**src/rtl/accum_ctrl.sv**
```systemverilog
// accum_ctrl: sequencer for the accumulator columns below the systolic array.
// Clears the columns at job start, produces systolically skewed per-column
// write enables/addresses while result rows stream in across K passes, then
// drains the finished matrix as a valid/ready stream of column reads.
// Ports:
//   clock, reset            rising-edge clock, asynchronous active-high reset
//   start, cfg_*            job request and its shape (rows, column tiles, passes)
//   busy, done              job in progress / one-cycle end-of-job pulse
//   in_valid, in_ready      column-0 result row handshake from the array
//   acc_clear               clear to every column
//   acc_wr_en, acc_wr_addr  per-column write enable and address (skewed)
//   acc_rd_en, acc_rd_addr  shared read enable and address
//   out_valid, out_ready    drain stream handshake; out_last marks final row
module accum_ctrl #(
    parameter int unsigned MAX_OUT_ROWS = 128,
    parameter int unsigned MAX_OUT_COLS = 128,
    parameter int unsigned SYS_ARR_COLS = 16,
    parameter int unsigned MAX_PASSES   = 256,
    localparam int unsigned TILES_MAX   = MAX_OUT_COLS / SYS_ARR_COLS,
    localparam int unsigned ADDR_W      = $clog2(MAX_OUT_ROWS * TILES_MAX),
    localparam int unsigned ROWS_W      = $clog2(MAX_OUT_ROWS + 1),
    localparam int unsigned TILES_W     = $clog2(TILES_MAX + 1),
    localparam int unsigned PASSES_W    = $clog2(MAX_PASSES + 1)
) (
    input  logic                           clock,
    input  logic                           reset,
    input  logic                           start,
    input  logic [ROWS_W-1:0]              cfg_rows,
    input  logic [TILES_W-1:0]             cfg_col_tiles,
    input  logic [PASSES_W-1:0]            cfg_passes,
    output logic                           busy,
    output logic                           done,
    input  logic                           in_valid,
    output logic                           in_ready,
    output logic                           acc_clear,
    output logic [SYS_ARR_COLS-1:0]        acc_wr_en,
    output logic [SYS_ARR_COLS*ADDR_W-1:0] acc_wr_addr,
    output logic                           acc_rd_en,
    output logic [ADDR_W-1:0]              acc_rd_addr,
    output logic                           out_valid,
    input  logic                           out_ready,
    output logic                           out_last
);

    localparam int unsigned FLUSH_W    = (SYS_ARR_COLS > 2) ? $clog2(SYS_ARR_COLS - 1) : 1;
    localparam int unsigned FLUSH_LAST = (SYS_ARR_COLS > 1) ? SYS_ARR_COLS - 2 : 0;

    typedef enum logic [2:0] {
        S_IDLE, S_CLEAR, S_ACCUM, S_FLUSH, S_DRAIN, S_DONE
    } state_t;

    state_t               state_q, state_d;
    logic [ROWS_W-1:0]    rows_q, rows_d, row_q, row_d;
    logic [TILES_W-1:0]   tiles_q, tiles_d, tile_q, tile_d;
    logic [PASSES_W-1:0]  passes_q, passes_d, pass_q, pass_d;
    logic [FLUSH_W-1:0]   flush_q, flush_d;
    logic                 rd_done_q, rd_done_d;
    logic                 out_valid_q, out_valid_d;
    logic                 out_last_q, out_last_d;

    logic [ROWS_W-1:0]    rows_sat;
    logic [TILES_W-1:0]   tiles_sat;
    logic [PASSES_W-1:0]  passes_sat;
    logic                 cfg_zero;
    logic                 last_row, last_tile, last_pass, last_rd;
    logic                 beat, last_beat, rd_go, final_accept;
    logic [ADDR_W-1:0]    cur_addr;

    // Saturate requested shape to the supported maximum
    assign rows_sat   = (cfg_rows > ROWS_W'(MAX_OUT_ROWS)) ? ROWS_W'(MAX_OUT_ROWS) : cfg_rows;
    assign tiles_sat  = (cfg_col_tiles > TILES_W'(TILES_MAX)) ? TILES_W'(TILES_MAX) : cfg_col_tiles;
    assign passes_sat = (cfg_passes > PASSES_W'(MAX_PASSES)) ? PASSES_W'(MAX_PASSES) : cfg_passes;
    assign cfg_zero   = (rows_sat == '0) | (tiles_sat == '0) | (passes_sat == '0);

    assign last_row  = (row_q == rows_q - ROWS_W'(1));
    assign last_tile = (tile_q == tiles_q - TILES_W'(1));
    assign last_pass = (pass_q == passes_q - PASSES_W'(1));
    assign last_rd   = last_row & last_tile;

    // Row/tile counters serve both the write walk (ACCUM) and the read walk (DRAIN)
    assign cur_addr     = ADDR_W'(tile_q) * ADDR_W'(MAX_OUT_ROWS) + ADDR_W'(row_q);
    assign beat         = (state_q == S_ACCUM) & in_valid;
    assign last_beat    = beat & last_rd & last_pass;
    assign rd_go        = (state_q == S_DRAIN) & ~rd_done_q & (~out_valid_q | out_ready);
    assign final_accept = (state_q == S_DRAIN) & out_valid_q & out_ready & out_last_q;

    // State register
    always_ff @(posedge clock or posedge reset) begin
        if (reset) state_q <= S_IDLE;
        else       state_q <= state_d;
    end

    // Next-state logic
    always_comb begin
        state_d = state_q;
        case (state_q)
            S_IDLE:  if (start) state_d = cfg_zero ? S_DONE : S_CLEAR;
            S_CLEAR: state_d = S_ACCUM;
            S_ACCUM: if (last_beat) state_d = (SYS_ARR_COLS > 1) ? S_FLUSH : S_DRAIN;
            S_FLUSH: if (flush_q == FLUSH_W'(FLUSH_LAST)) state_d = S_DRAIN;
            S_DRAIN: if (final_accept) state_d = S_DONE;
            S_DONE:  state_d = S_IDLE;
            default: state_d = S_IDLE;
        endcase
    end

    // Output decode
    always_comb begin
        busy        = 1'b0;
        done        = 1'b0;
        in_ready    = 1'b0;
        acc_clear   = 1'b0;
        acc_rd_en   = 1'b0;
        acc_rd_addr = '0;
        case (state_q)
            S_CLEAR: begin busy = 1'b1; acc_clear = 1'b1; end
            S_ACCUM: begin busy = 1'b1; in_ready = 1'b1; end
            S_FLUSH: busy = 1'b1;
            S_DRAIN: begin busy = 1'b1; acc_rd_en = rd_go; acc_rd_addr = cur_addr; end
            S_DONE:  done = 1'b1;
            default: ;
        endcase
    end

    // Counter and drain-stream next values
    always_comb begin
        rows_d      = rows_q;
        tiles_d     = tiles_q;
        passes_d    = passes_q;
        row_d       = row_q;
        tile_d      = tile_q;
        pass_d      = pass_q;
        flush_d     = flush_q;
        rd_done_d   = rd_done_q;
        out_valid_d = out_valid_q;
        out_last_d  = out_last_q;
        if ((state_q == S_IDLE) && start) begin
            rows_d      = rows_sat;
            tiles_d     = tiles_sat;
            passes_d    = passes_sat;
            row_d       = '0;
            tile_d      = '0;
            pass_d      = '0;
            flush_d     = '0;
            rd_done_d   = 1'b0;
            out_valid_d = 1'b0;
            out_last_d  = 1'b0;
        end
        if (beat | rd_go) begin
            row_d = last_row ? '0 : row_q + ROWS_W'(1);
            if (last_row) tile_d = last_tile ? '0 : tile_q + TILES_W'(1);
            if (beat & last_rd) pass_d = last_pass ? '0 : pass_q + PASSES_W'(1);
        end
        if (state_q == S_FLUSH) flush_d = flush_q + FLUSH_W'(1);
        // A new read refills the output slot; otherwise an accept empties it
        if (rd_go) begin
            rd_done_d   = last_rd;
            out_valid_d = 1'b1;
            out_last_d  = last_rd;
        end else if ((state_q == S_DRAIN) && out_ready) begin
            out_valid_d = 1'b0;
            out_last_d  = 1'b0;
        end
    end

    always_ff @(posedge clock or posedge reset) begin
        if (reset) begin
            rows_q      <= '0;
            tiles_q     <= '0;
            passes_q    <= '0;
            row_q       <= '0;
            tile_q      <= '0;
            pass_q      <= '0;
            flush_q     <= '0;
            rd_done_q   <= 1'b0;
            out_valid_q <= 1'b0;
            out_last_q  <= 1'b0;
        end else begin
            rows_q      <= rows_d;
            tiles_q     <= tiles_d;
            passes_q    <= passes_d;
            row_q       <= row_d;
            tile_q      <= tile_d;
            pass_q      <= pass_d;
            flush_q     <= flush_d;
            rd_done_q   <= rd_done_d;
            out_valid_q <= out_valid_d;
            out_last_q  <= out_last_d;
        end
    end

    assign out_valid = out_valid_q;
    assign out_last  = out_last_q;
    assign acc_wr_addr[0 +: ADDR_W] = cur_addr;

    // Column c sees the column-0 write delayed by c cycles (systolic skew)
    if (SYS_ARR_COLS > 1) begin : g_skew
        logic [SYS_ARR_COLS-2:0] sr_en_q;
        logic [ADDR_W-1:0]       sr_addr_q [SYS_ARR_COLS-1];

        always_ff @(posedge clock or posedge reset) begin
            if (reset) begin
                sr_en_q <= '0;
                for (int i = 0; i < int'(SYS_ARR_COLS) - 1; i++) sr_addr_q[i] <= '0;
            end else begin
                sr_en_q[0]   <= beat;
                sr_addr_q[0] <= cur_addr;
                for (int i = 1; i < int'(SYS_ARR_COLS) - 1; i++) begin
                    sr_en_q[i]   <= sr_en_q[i-1];
                    sr_addr_q[i] <= sr_addr_q[i-1];
                end
            end
        end

        assign acc_wr_en = {sr_en_q, beat};
        for (genvar c = 1; c < int'(SYS_ARR_COLS); c++) begin : g_addr
            assign acc_wr_addr[c*ADDR_W +: ADDR_W] = sr_addr_q[c-1];
        end
    end else begin : g_noskew
        assign acc_wr_en = beat;
    end

endmodule

```
**config.mk**
```make
export PLATFORM = ihp-sg13g2
export DESIGN_NAME = accum_ctrl
export DESIGN_NICKNAME = d
export VERILOG_FILES = /design/src/rtl/accum_ctrl.sv
export SDC_FILE = /design/constraint.sdc
export NUM_CORES = 1
export LEC_CHECK = 0
export BUFFER_PORTS_ARGS = -buffer_cell sg13g2_buf_4
export CORE_AREA = 17 17 144 241
export DETAILED_ROUTE_END_ITERATION = 16
export DIE_AREA = 0 0 161 258
export HOLD_SLACK_MARGIN = 0.02
export PLACE_DENSITY = 0.82
export SETUP_SLACK_MARGIN = 0.05
export SLEW_MARGIN = 40
export SYNTH_ARGS = -nofsm -noshare
export SYNTH_HDL_FRONTEND = slang
export SYNTH_SLANG_ARGS = --single-unit
export TNS_END_PERCENT = 5
```
**constraint.sdc**
```tcl
create_clock -name clock -period 4.8 [get_ports clock]
set_clock_uncertainty 0.2 [all_clocks]
set_input_delay 0.24 -clock clock [delete_from_list [all_inputs] [get_ports clock]]
set_output_delay 0.24 -clock clock [all_outputs]
set_load 0.1 [all_outputs]
```
# --- Word level (Yosys, flattened, before mapping) ---
# Cells that the tools add are included.
op_classes:
  muxes: 33
  order_cmp: 3
  add_sub_neg: 8
  eq_ne: 13
  reduce_logical: 12
  bitwise_logic: 15
op_table:
  columns: ["cell", "count"]
  rows:
  - ["$mux 9", 5]
  - ["$mux 8", 4]
  - ["$mux 4", 7]
  - ["$mux 3", 5]
  - ["$pmux 3 s5", 1]
  - ["$add 10x8->10", 1]
  - ["$mux 1", 10]
  - ["$mux 10", 1]
  - ["$add 9x1->9 const B", 1]
  - ["$and 1x1->1", 9]
  - ["$eq 9x9->1", 1]
  - ["$gt 9x9->1 const B", 1]
  - ["$logic_not 9->1", 1]
  - ["$sub 9x1->9 const B", 1]
  - ["$add 4x1->4 const B", 2]
  - ["$add 8x1->8 const B", 1]
  - ["$eq 8x8->1", 1]
  - ["$gt 8x8->1 const B", 1]
  - ["$logic_not 8->1", 1]
  - ["$ne 2x2->1 const B", 4]
  - ["$sub 8x1->8 const B", 1]
  - ["$eq 3x2->1 const B", 2]
  - ["$eq 3x3->1 const B", 2]
  - ["$reduce_bool 2->1", 3]
  - ["other kinds (13)", 18]
totals:
  wordCells: 111
  input_bits: 26
  output_inout_bits: 193
  reg_bits: 217

# --- Depth between registers and ports, before layout ---
# Gate-level depths: netlist (run 1).
logic_depth:
  depth_word: 8
  depth_mapped: 9
  ltp_nobuf: 9

# --- Worst setup path after synthesis (run 1) ---
# No wires, ideal clock.
synth_timing:
  kind: "register -> register"
  startpoint: "register state_q[1]"
  endpoint: "register row_q[7]"
  arrival_time_ns: 1.771
  setup_time_ns: 0.124
  path_stages_with_launch: 10
  required_time_ns: 4.476
  path_slack_ns: 2.706
  synth_period_minus_slack_ns: 2.094
  path_buffers: 0
  path_cell_list: "dfrbpq_1 > nand2b_1 > nor2_1 > nand2_1 > inv_2 > nor2_1 > a21oi_1 > nand4_1 > xor2_1 > nor2_1"
synth_via:
  word_cells_on_any_way: 10
  classes_between: "2 x eq/ne; 1 x mux; 4 x bitwise; 3 x reduce/logical"
synth_rtl:
  columns: ["item", "line", "source"]
  rows:
  - ["start: declaration", "52", "state_t state_q, state_d;"]
  - ["start signal: assignment", "90", "else state_q <= state_d;"]
  - ["$eq 3x2->1 (*)", "82", "assign beat = (state_q == S_ACCUM) & in_valid;"]
  - ["$and 1x1->1 (*)", "82", null]
  - ["named net beat", "66", "logic beat, last_beat, rd_go, final_accept;"]
  - ["$or 1x1->1 (*)", "149", "if (beat | rd_go) begin"]
  - ["$mux 8 / $reduce_bool 2->1 (equally long branches)", null, null]
  - ["end signal: assignment", "182", "row_q <= row_d;"]
  - ["end: declaration", "53", "logic [ROWS_W-1:0] rows_q, rows_d, row_q, row_d;"]
# Mark *: on every way through the listed nets, which the timed path passes. The rest lies on a longest branch.
# A chain may end at the register's enable or synchronous reset.

# --- Worst setup path in the final report (run 1) ---
layout_timing:
  startpoint: "register row_q[1]"
  endpoint: "register pass_q[2]"
layout_via:
  elab_chain_cells: 5
layout_lines:
  columns: ["item", "line", "source"]
  rows:
  - ["$eq 8x8->1", "75", "assign last_row = (row_q == rows_q - ROWS_W'(1));"]
  - ["$and 1x1->1", "78", "assign last_rd = last_row & last_tile;"]
  - ["$and 1x1->1", "152", "if (beat & last_rd) pass_d = last_pass ? '0 : pass_q + PASSES_W'(1);"]
  - ["$mux 9", "152", null]
  - ["$mux 9", "149", null]
  - ["named net pass_d[2]", "55", "logic [PASSES_W-1:0] passes_q, passes_d, pass_q, pass_d;"]
  - ["end signal: assignment", "184", "pass_q <= pass_d;"]
  - ["end: declaration", "55", null]
# The timed path passes the listed nets, and every way through them passes these cells.

==> results of run 1 <==
-- cell families after synthesis --
kind of cell / count (synthesis) / share of synthesized area (%)
muxes: 7 / 0.8839
xor gates and xnor gates: 25 / 2.525
buffers and inverters: 61 / 3.864
DFF: 217 / 73.98
and+or+nand+nor: 216 / 13.72
AOI/OAI and AO/OA: 71 / 5.024
-- placed cells by master, fill, tap and decap left out --
master,instances
or4_2,2
nand3b_1,3
nand3_1,23
o21ai_1,43
nor2b_1,14
nor2b_2,1
nor3_2,1
nand4_1,11
nor4_2,3
and4_2,3
a221oi_1,8
inv_2,1
or3_1,1
a22oi_1,6
nand2_1,52
or4_1,3
buf_16,29
nor2_1,29
a21oi_2,1
inv_1,20
buf_1,54
buf_4,218
buf_8,5
nor4_1,5
and2_1,15
mux2_1,7
or2_1,8
a21o_1,5
and4_1,1
a21oi_1,8
nor3_1,17
nand2b_1,21
and3_1,2
xnor2_1,15
dlygate4sd3_1,110
or2_2,1
dfrbpq_1,217
xor2_1,10
-- path summary, 6_finish.rpt --
path | startpoint | end | slack, ps
max in group asynchronous | reset | acc_wr_addr[78] | 3170
setup reg to reg | row_q[1] | pass_q[2] | 2750
min in group asynchronous | reset | g_skew.sr_en_q[11] | 220
setup / recovery | row_q[1] | pass_q[2] | 2750
hold reg to reg | acc_wr_addr[137] | acc_wr_addr[147] | 10
hold / removal | acc_wr_addr[137] | acc_wr_addr[147] | 10
-- power breakdown --
group	switching [W]	internal, W
Clock	0.000513	0.000950
Combinational	0.0000347	0.0000271
Sequential	0	0.00240
-- worst register-to-register path, delay by kind of cell (launching register included) --
family,cells,stage delay (ps)
DFF,1,210
and+or+nand+nor,5,860
AOI/OAI and AO/OA,2,270
buffers and inverters,2,360
-- layout make-up --
type / count / area [um^2] / area share [%]
sequential: 217 / 10630 / 51.31
timing repair buffer: 382 / 5352 / 25.84
multi-input combinational: 319 / 3184 / 15.37
clock buffer: 34 / 1433 / 6.919
inverter: 20 / 110.7 / 0.5342
clock inverter: 1 / 5.443 / 0.02627
-- sequential cells by signal, summed over array words and instances (netlist names) --
name	count
tiles_q	4
rd_done_q	1
pass_q	9
row_q	8
state_q	3
flush_q	4
out_valid	1
rows_q	8
acc_wr_addr	150
g_skew.sr_en_q	15
tile_q	4
passes_q	9
out_last	1
-- routing by layer --
layer	vias to the layer above	routed length, um
Metal2	2956	17940
Metal3	259	14970
Metal4	2	1907
Metal1	2950	-
Metal5	-	6
-- through the flow --
stage / hold WS, ps / util, % / instance area (um^2) / worst slack [ps] / cells
6_report: 12.55 / 74.57 / 20720 / 2746 / 973
2_1_floorplan: -1.442 / - / 14370 / 477.9 / 597
3_3_place_gp: -2.408 / 62.92 / 17480 / 2938 / 828
4_1_cts: 20.12 / 74.51 / 20700 / 2851 / 972
5_1_grt: 23.00 / 74.57 / 20720 / 2646 / 973
3_5_place_dp: -1.807 / 62.92 / 17480 / 2869 / 828
==> run summary, run 1 <==
#FFs+latches synth: 217
Worst skew pair latency: 300 ps
Post-Synthesis Cells: 597
Antenna Violating Nets Remaining: 0
Pin count of the biggest net entering global routing: 9
Final-report hold violation count: 0
CTS resizes: 0
P per Cell Area: 189.5 nW/um^2
Critical path type: reg2reg
Vias in the first global route: 6261
Synth cell count leaders: dfrbpq_1, nand2_1, o21ai_1
FILL cells: 934
Cells on worst reg2reg path: 9
Routed vias/inst: 6.338
Synth Net Count: 623
RePlAce Congestion: 0.6366
Vias: 6167
Slowest cell on the critical path: nor4_2
Req. time, crit path: 4760 ps
Num CTS Buffers: 33
Most Used Layer, Global Route: Metal2
Final Power: 0.003927 W
Cell Chain, Critical Path: buf_1 -> nand2_1 -> nor3_1 -> a221oi_1 -> nor4_2 -> a21oi_2 -> buf_1 -> nand2_1 -> nand3_1
Detail Placement HPWL: 23960 um
Metal4 Track Usage GR: 0.4679%
Tap cell count: 0
Port buffer count: 218
Die area: 41540 um^2
Antenna violations before repair: 0
Distinct cells, synth: 37
WL final: 34820 um
Crit-path max FO: 8
YS warnings: 1
Hold Buf Count CTS: 109
GR Util Metal2: 29.60%
Setup TNS: 0 ps
Die span in y: 258 um
Max clock buf depth: 3
WP buf/inv: 2
Setup bufs post-CTS: 0
Fmax: 486.7 MHz
Overflow after GRT: 0
Setup crit start kind: flip-flop
Worst Hold Depth: 0
Cell Area, Synth: 14370 um^2
Yosys top cell by area: dfrbpq_1
Nets: 999
Metal3 usage: 16.43%
Predominant post-synthesis flop cell: dfrbpq_1
Status: finished, final reports clean
Initial Util: 51.72%
Core area: 27780 um^2
Drt drc: 0
Max Cap Violations: 0
I/O pin cnt: 219
Seq/Total Area, Yosys: 73.98%
Diode count: 0
Core Rows: 58
DRT Pass-1 Iters: 5
Avg Cell Area, Syn: 24.07 um^2
Top-count cell post-synth: dfrbpq_1
Setup Viol. Count Final: 0
Drt wl/cell: 35.79 um
Die X-Extent: 161 um
Worst Tran Pin Value: 443.9 ps
Worst Hold Class: reg2reg
Top cell type's share of synthesized area: 73.98%
# clock sinks: 217
Max-fanout violation count: 0
Root Driver: buf_8
CP endpoint kind: flip-flop
Share of cells above drive strength 1: 27.24%
Dominant cells by area after synthesis: dfrbpq_1, o21ai_1, nand2_1
TritonCTS clock tree: built
Maximum vdd drop: 3.700 mV
Relative slew slack: 82.29%
Fin. max-slew vios: 0
Reg clk slew, reported paths: 30 ps
Synthesis-to-finish area growth: 44.17%
Number of DRC markers in iteration 0: 486
GRT Total Usage: 11.23%
Crit path DAT: 2010 ps
Fin crit period: 2054 ps
# H-tree levels: 2
First-pass GRT wire length: 52080 um
CP peak stage delay: 430 ps
RSZ-0062 raised after global routing: false
Pleak: 682.4 nW
Largest delay share family, worst path: simple AND/OR/NAND/NOR gates
Worst path depth: 9
Final critical-path share of the clock period: 42.80%
No activity file was read; power rests on OpenSTA's default activity.
==> run 2, diff against run 1 <==
--- a/config.mk
+++ b/config.mk
@@ -6,11 +6,11 @@
 export NUM_CORES = 1
 export LEC_CHECK = 0
 export BUFFER_PORTS_ARGS = -buffer_cell sg13g2_buf_4
-export CORE_AREA = 17 17 144 241
+export CORE_AREA = 17 17 151 253
 export DETAILED_ROUTE_END_ITERATION = 16
-export DIE_AREA = 0 0 161 258
+export DIE_AREA = 0 0 168 270
 export HOLD_SLACK_MARGIN = 0.02
-export PLACE_DENSITY = 0.82
+export PLACE_DENSITY = 0.78
 export SETUP_SLACK_MARGIN = 0.05
 export SLEW_MARGIN = 40
 export SYNTH_ARGS = -nofsm -noshare
==> constraint.sdc (replaced) <==
create_clock -name clock -period 1.8 [get_ports clock]
set_clock_uncertainty 0.2 [all_clocks]
set_input_delay 0.09 -clock clock [delete_from_list [all_inputs] [get_ports clock]]
set_output_delay 0.09 -clock clock [all_outputs]
set_load 0.1 [all_outputs]
==> run summary, run 2 (synthesis results as in run 1) <==
Final critical-path share of the clock period: 96.89%
Hold path start: acc_wr_addr[61]
Setup TNS: 0 ps
CP peak stage delay: 280 ps
CP endpoint kind: flip-flop
Crit path DAT: 1700 ps
Number of DRC markers in iteration 0: 451
Max Cap Violations: 0
Max clock buf depth: 3
Diode count: 0
Antenna violations before repair: 0
Root Driver: buf_8
Fin. max-slew vios: 0
Cells on worst reg2reg path: 8
Setup crit start kind: flip-flop
Crit-path max FO: 6
Num CTS Buffers: 33
Top cell by count, worst path: nand2_1
Drt wl/cell: 32.32 um
Maximum vdd drop: 8.877 mV
Worst skew pair latency: 290 ps
Pleak: 811.3 nW
Worst path depth: 8
FF-to-FF setup slack: 60 ps
Core Rows: 61
Overflow after GRT: 0
DRT Pass-1 Iters: 5
Setup Viol. Count Final: 0
Core area: 30770 um^2
GRT Total Usage: 9.940%
I/O pin cnt: 219
Tap cell count: 0
Port buffer count: 218
Vias: 6346
WP buf/inv: 1
Cell Chain, Critical Path: or4_2 -> and4_2 -> a221oi_1 -> nor4_2 -> buf_2 -> nand2_1 -> nand2_1 -> o21ai_1
Final worst slack: 55.94 ps
# clock sinks: 217
Drt drc: 0
Reg clk slew, reported paths: 30 ps
Commonest non-fill, non-tap cells in the layout: buf_4, dfrbpq_1, dlygate4sd3_1
# H-tree levels: 2
Largest delay share family, worst path: simple AND/OR/NAND/NOR gates
Critical path type: reg2reg
Fin crit period: 1744 ps
Max-fanout violation count: 0
Die X-Extent: 168 um
RSZ-0062 raised after global routing: true
FILL cells: 1149
Worst Hold Class: reg2reg
Worst R2R End: tile_q[2]
Worst Tran Pin Value: 312.6 ps
Die span in y: 270 um
Fmax: 573.4 MHz
Detail Placement HPWL: 22350 um
Hold slack: 11.71 ps
Slowest cell on the critical path: or4_2
Place WS: 50.11 ps
Pin count of the biggest net entering global routing: 9
Hold Path End: acc_wr_addr[71]
Commonest non-fill, non-tap cell in the layout: buf_4
Die area: 45360 um^2
Synthesis-to-finish area growth: 51.88%
Initial Util: 46.70%
Req. time, crit path: 1760 ps
First-pass GRT wire length: 50980 um
WL final: 34200 um
Worst flop-to-flop path startpoint: rows_q[1]
RePlAce Congestion: 0.5802
Vias in the first global route: 6370
Relative slew slack: 87.53%
P per Cell Area: 480.5 nW/um^2
Nets: 1084
Worst Hold Depth: 0
Largest register FFs: 150
Routed vias/inst: 5.998
TritonCTS clock tree: built
Final-report hold violation count: 0
Status: finished, final reports clean
Share of cells above drive strength 1: 27.03%
Antenna Violating Nets Remaining: 0
run 2: worst max path at each step:
stage	startpoint	end	slack, ps
finish	rows_q[1]	tile_q[2]	60
CTS	rows_q[1]	pass_q[2]	50
detailed placement	rows_q[1]	pass_q[2]	50
floorplan	state_q[1]	row_q[7]	-290
global placement	rows_q[2]	pass_q[1]	110
global route	state_q[1]	row_q[7]	-10
run 2: cell type report:
class                           instances  area [um^2]  area share [%]
Inverter                               20        116.1          0.5320
Timing Repair Buffer                  467         6425           29.44
Clock inverter                          1        5.443         0.02494
Multi-Input combinational cell        319         3210           14.71
Sequential cell                       217        10640           48.73
Clock buffer                           34         1433           6.567
run 2: routing by layer:
layer / GRT usage [%] / routed length [um] / vias to the layer above
Metal5: 0 / 0 / -
Metal4: 0.4685 / 1507 / 0
Metal3: 13.97 / 14130 / 253
Metal2: 26.90 / 18550 / 2978
Metal1: - / - / 3115
run 2: power breakdown:
group | switching, W | internal, W
Clock | 0.00135 | 0.00253
Sequential | 0 | 0.00640
Combinational | 0.000101 | 0.0000955
Total | 0.00146 | 0.00903
run 2: per-stage QoR:
| step | std cells | utilization (%) | total power, W | cell area (um^2) |
|---|---|---|---|---|
| after detailed placement | 852 | 57.43 | 0.006590 | 17670 |
| final | 1058 | 70.93 | 0.01049 | 21830 |
| after CTS | 1042 | 70.23 | 0.01048 | 21610 |
| after floorplan | 597 | - | 0.006522 | 14380 |
| after global placement | 852 | 57.43 | 0.006587 | 17670 |
| after global routing | 1058 | 70.93 | 0.01071 | 21830 |
run 2: what timing repair did:
action                                  4_1_cts  5_1_grt
setup buffers                                 4       10
pin swaps                                     1        7
hold buffers                                151        6
endpoints found under the setup margin       14       38
resized for setup                             2       12
cloned                                        0        0
endpoints found under the hold margin       140        6
==> run 3, diff against run 2 <==
--- a/config.mk
+++ b/config.mk
@@ -6,9 +6,9 @@
 export NUM_CORES = 1
 export LEC_CHECK = 0
 export BUFFER_PORTS_ARGS = -buffer_cell sg13g2_buf_4
-export CORE_AREA = 17 17 151 253
+export CORE_AREA = 20 20 154 256
 export DETAILED_ROUTE_END_ITERATION = 16
-export DIE_AREA = 0 0 168 270
+export DIE_AREA = 0 0 174 276
 export HOLD_SLACK_MARGIN = 0.02
 export PLACE_DENSITY = 0.78
 export SETUP_SLACK_MARGIN = 0.05
==> run summary, run 3 (synthesis results as in run 1) <==
Worst Hold Class: reg2reg
Die span in y: 276 um
RSZ-0062 raised after global routing: true
DRT Pass-1 Iters: 5
Metal3 WL: 13570 um
Reg clk slew, reported paths: 30 ps
Initial Util: 46.70%
Drt drc: 0
Final worst slack: 88.87 ps
Core Rows: 61
TritonCTS clock tree: built
Cells on worst reg2reg path: 9
Worst skew pair latency: 290 ps
Vias: 6227
Commonest non-fill, non-tap cells in the layout: buf_4, dfrbpq_1, dlygate4sd3_1
Setup Viol. Count Final: 0
FF-to-FF setup slack: 90 ps
Num CTS Buffers: 33
Crit-path max FO: 6
Fmax: 584.4 MHz
Share of cells above drive strength 1: 27.06%
Nets: 1068
Cell Chain, Critical Path: buf_1 -> or2_2 -> nor3_1 -> a221oi_1 -> or4_2 -> nor2b_2 -> buf_2 -> nand4_1 -> nand3_1
CP endpoint kind: flip-flop
Worst Hold Depth: 0
Largest register FFs: 150
Int Pwr: 0.009034 W
Routed wl Metal4: 1217 um
Fin crit period: 1711 ps
Max layer used: Metal4
Net Sw Frac: 13.80%
Hold path start: acc_wr_addr[41]
Fin util: 70.54%
WP buf/inv: 2
Worst R2R End: pass_q[5]
Overflow after GRT: 0
Metal2 WL: 19180 um
Pleak: 811.3 nW
# clock sinks: 217
Vias in the first global route: 6231
WL final: 33970 um
Combinational power share: 1.9%
I/O pin cnt: 219
RePlAce Congestion: 0.6080
Pin count of the biggest net entering global routing: 9
Commonest non-fill, non-tap cell in the layout: buf_4
Final-report hold violation count: 0
Drt wl/cell: 32.60 um
Hold Path End: acc_wr_addr[51]
Number of DRC markers in iteration 0: 344
Max clock buf depth: 3
Port buffer count: 218
Diode count: 0
Max Cap Violations: 0
Die area: 48020 um^2
Sequential Power Share: 61.1%
Max-fanout violation count: 0
Root Driver: buf_8
Routed vias/inst: 5.976
Crit path DAT: 1680 ps
Clk network pwr share: 37.0%
Antenna violations before repair: 0
Worst flop-to-flop path startpoint: rows_q[0]
NetSw: 0.001446 W
Worst Tran Pin Value: 378.5 ps
FILL cells: 1172
Tap cell count: 0
Status: finished, final reports clean
GRT Total Usage: 9.363%
Die X-Extent: 174 um
Fin. max-slew vios: 0
Core area: 30770 um^2
# H-tree levels: 2
P per Cell Area: 482.9 nW/um^2
CP peak stage delay: 290 ps
Req. time, crit path: 1770 ps
Relative slew slack: 84.91%
Setup crit start kind: flip-flop
Final critical-path share of the clock period: 95.06%
Antenna Violating Nets Remaining: 0
First-pass GRT wire length: 50600 um
Maximum vdd drop: 4.944 mV
Slowest cell on the critical path: or4_2
Detail Placement HPWL: 22650 um
Synthesis-to-finish area growth: 51.04%
Place WS: 83.68 ps
Critical path type: reg2reg
Largest delay share family, worst path: simple AND/OR/NAND/NOR gates
[run 3: cell count changes in the layout (fill, tap and decap cells not counted), sizes merged]
cell	change
buf	-13
dlygate4sd3	-3
[run 3: layer usage]
layer,track usage [%],up-vias
Metal1,-,3104
Metal2,26.11,2957
Metal3,12.62,166
Metal4,0.3569,0
Metal5,0,-
[run 3: worst max-delay path by stage]
stage                endpoint  cells past startpoint  slack, ps        from
floorplan            row_q[7]                      9       -290  state_q[1]
global placement    pass_q[1]                      8        130    row_q[6]
detailed placement  pass_q[5]                      9         80   rows_q[1]
CTS                 pass_q[5]                      9         80   rows_q[1]
global route        pass_q[5]                      9          7   rows_q[0]
finish              pass_q[5]                      9         90   rows_q[0]
[run 3: layout make-up]
type	count	area (um^2)	share of cell area (%)
clock buffer	34	1433	6.604
timing repair buffer	451	6316	29.10
clock inverter	1	5.443	0.02508
multi-input combinational	319	3202	14.76
inverter	20	116.1	0.5350
sequential	217	10630	48.98
[run 3: worst register-to-register path, stage delays in order (launching register included)]
cell	delay, ps
dfrbpq_1	200
buf_1	130
or2_2	160
nor3_1	120
a221oi_1	90
or4_2	290
nor2b_2	90
buf_2	120
nand4_1	120
nand3_1	60
[run 3: power by group through the flow]
stage / clock [W] / sequential, W / combinational [W]
6_report: 0.00388 / 0.00640 / 0.000198
5_1_grt: 0.00407 / 0.00640 / 0.000211
4_1_cts: 0.00387 / 0.00640 / 0.000190
3_5_place_dp: 0 / 0.00646 / 0.000137
3_3_place_gp: 0 / 0.00646 / 0.000133
2_1_floorplan: 0 / 0.00646 / 0.0000588
[run 3: per-stage QoR]
step	setup TNS (ps)	instances	hold WS, ps	instance area, um^2	total power [W]
2_1_floorplan	-3579	597	-3.981	14380	0.006522
3_3_place_gp	0	850	-3.644	17700	0.006590
3_5_place_dp	0	850	-2.334	17700	0.006593
4_1_cts	0	1039	20.14	21650	0.01046
5_1_grt	0	1042	22.13	21700	0.01068
6_report	0	1042	12.00	21700	0.01048
[run 3: timing repair]
action,CTS,global route
hold buffers,154,0
endpoints found under the setup margin,5,25
setup buffers,0,3
pin swaps,0,4
endpoints found under the hold margin,150,0
gates resized for setup,1,7
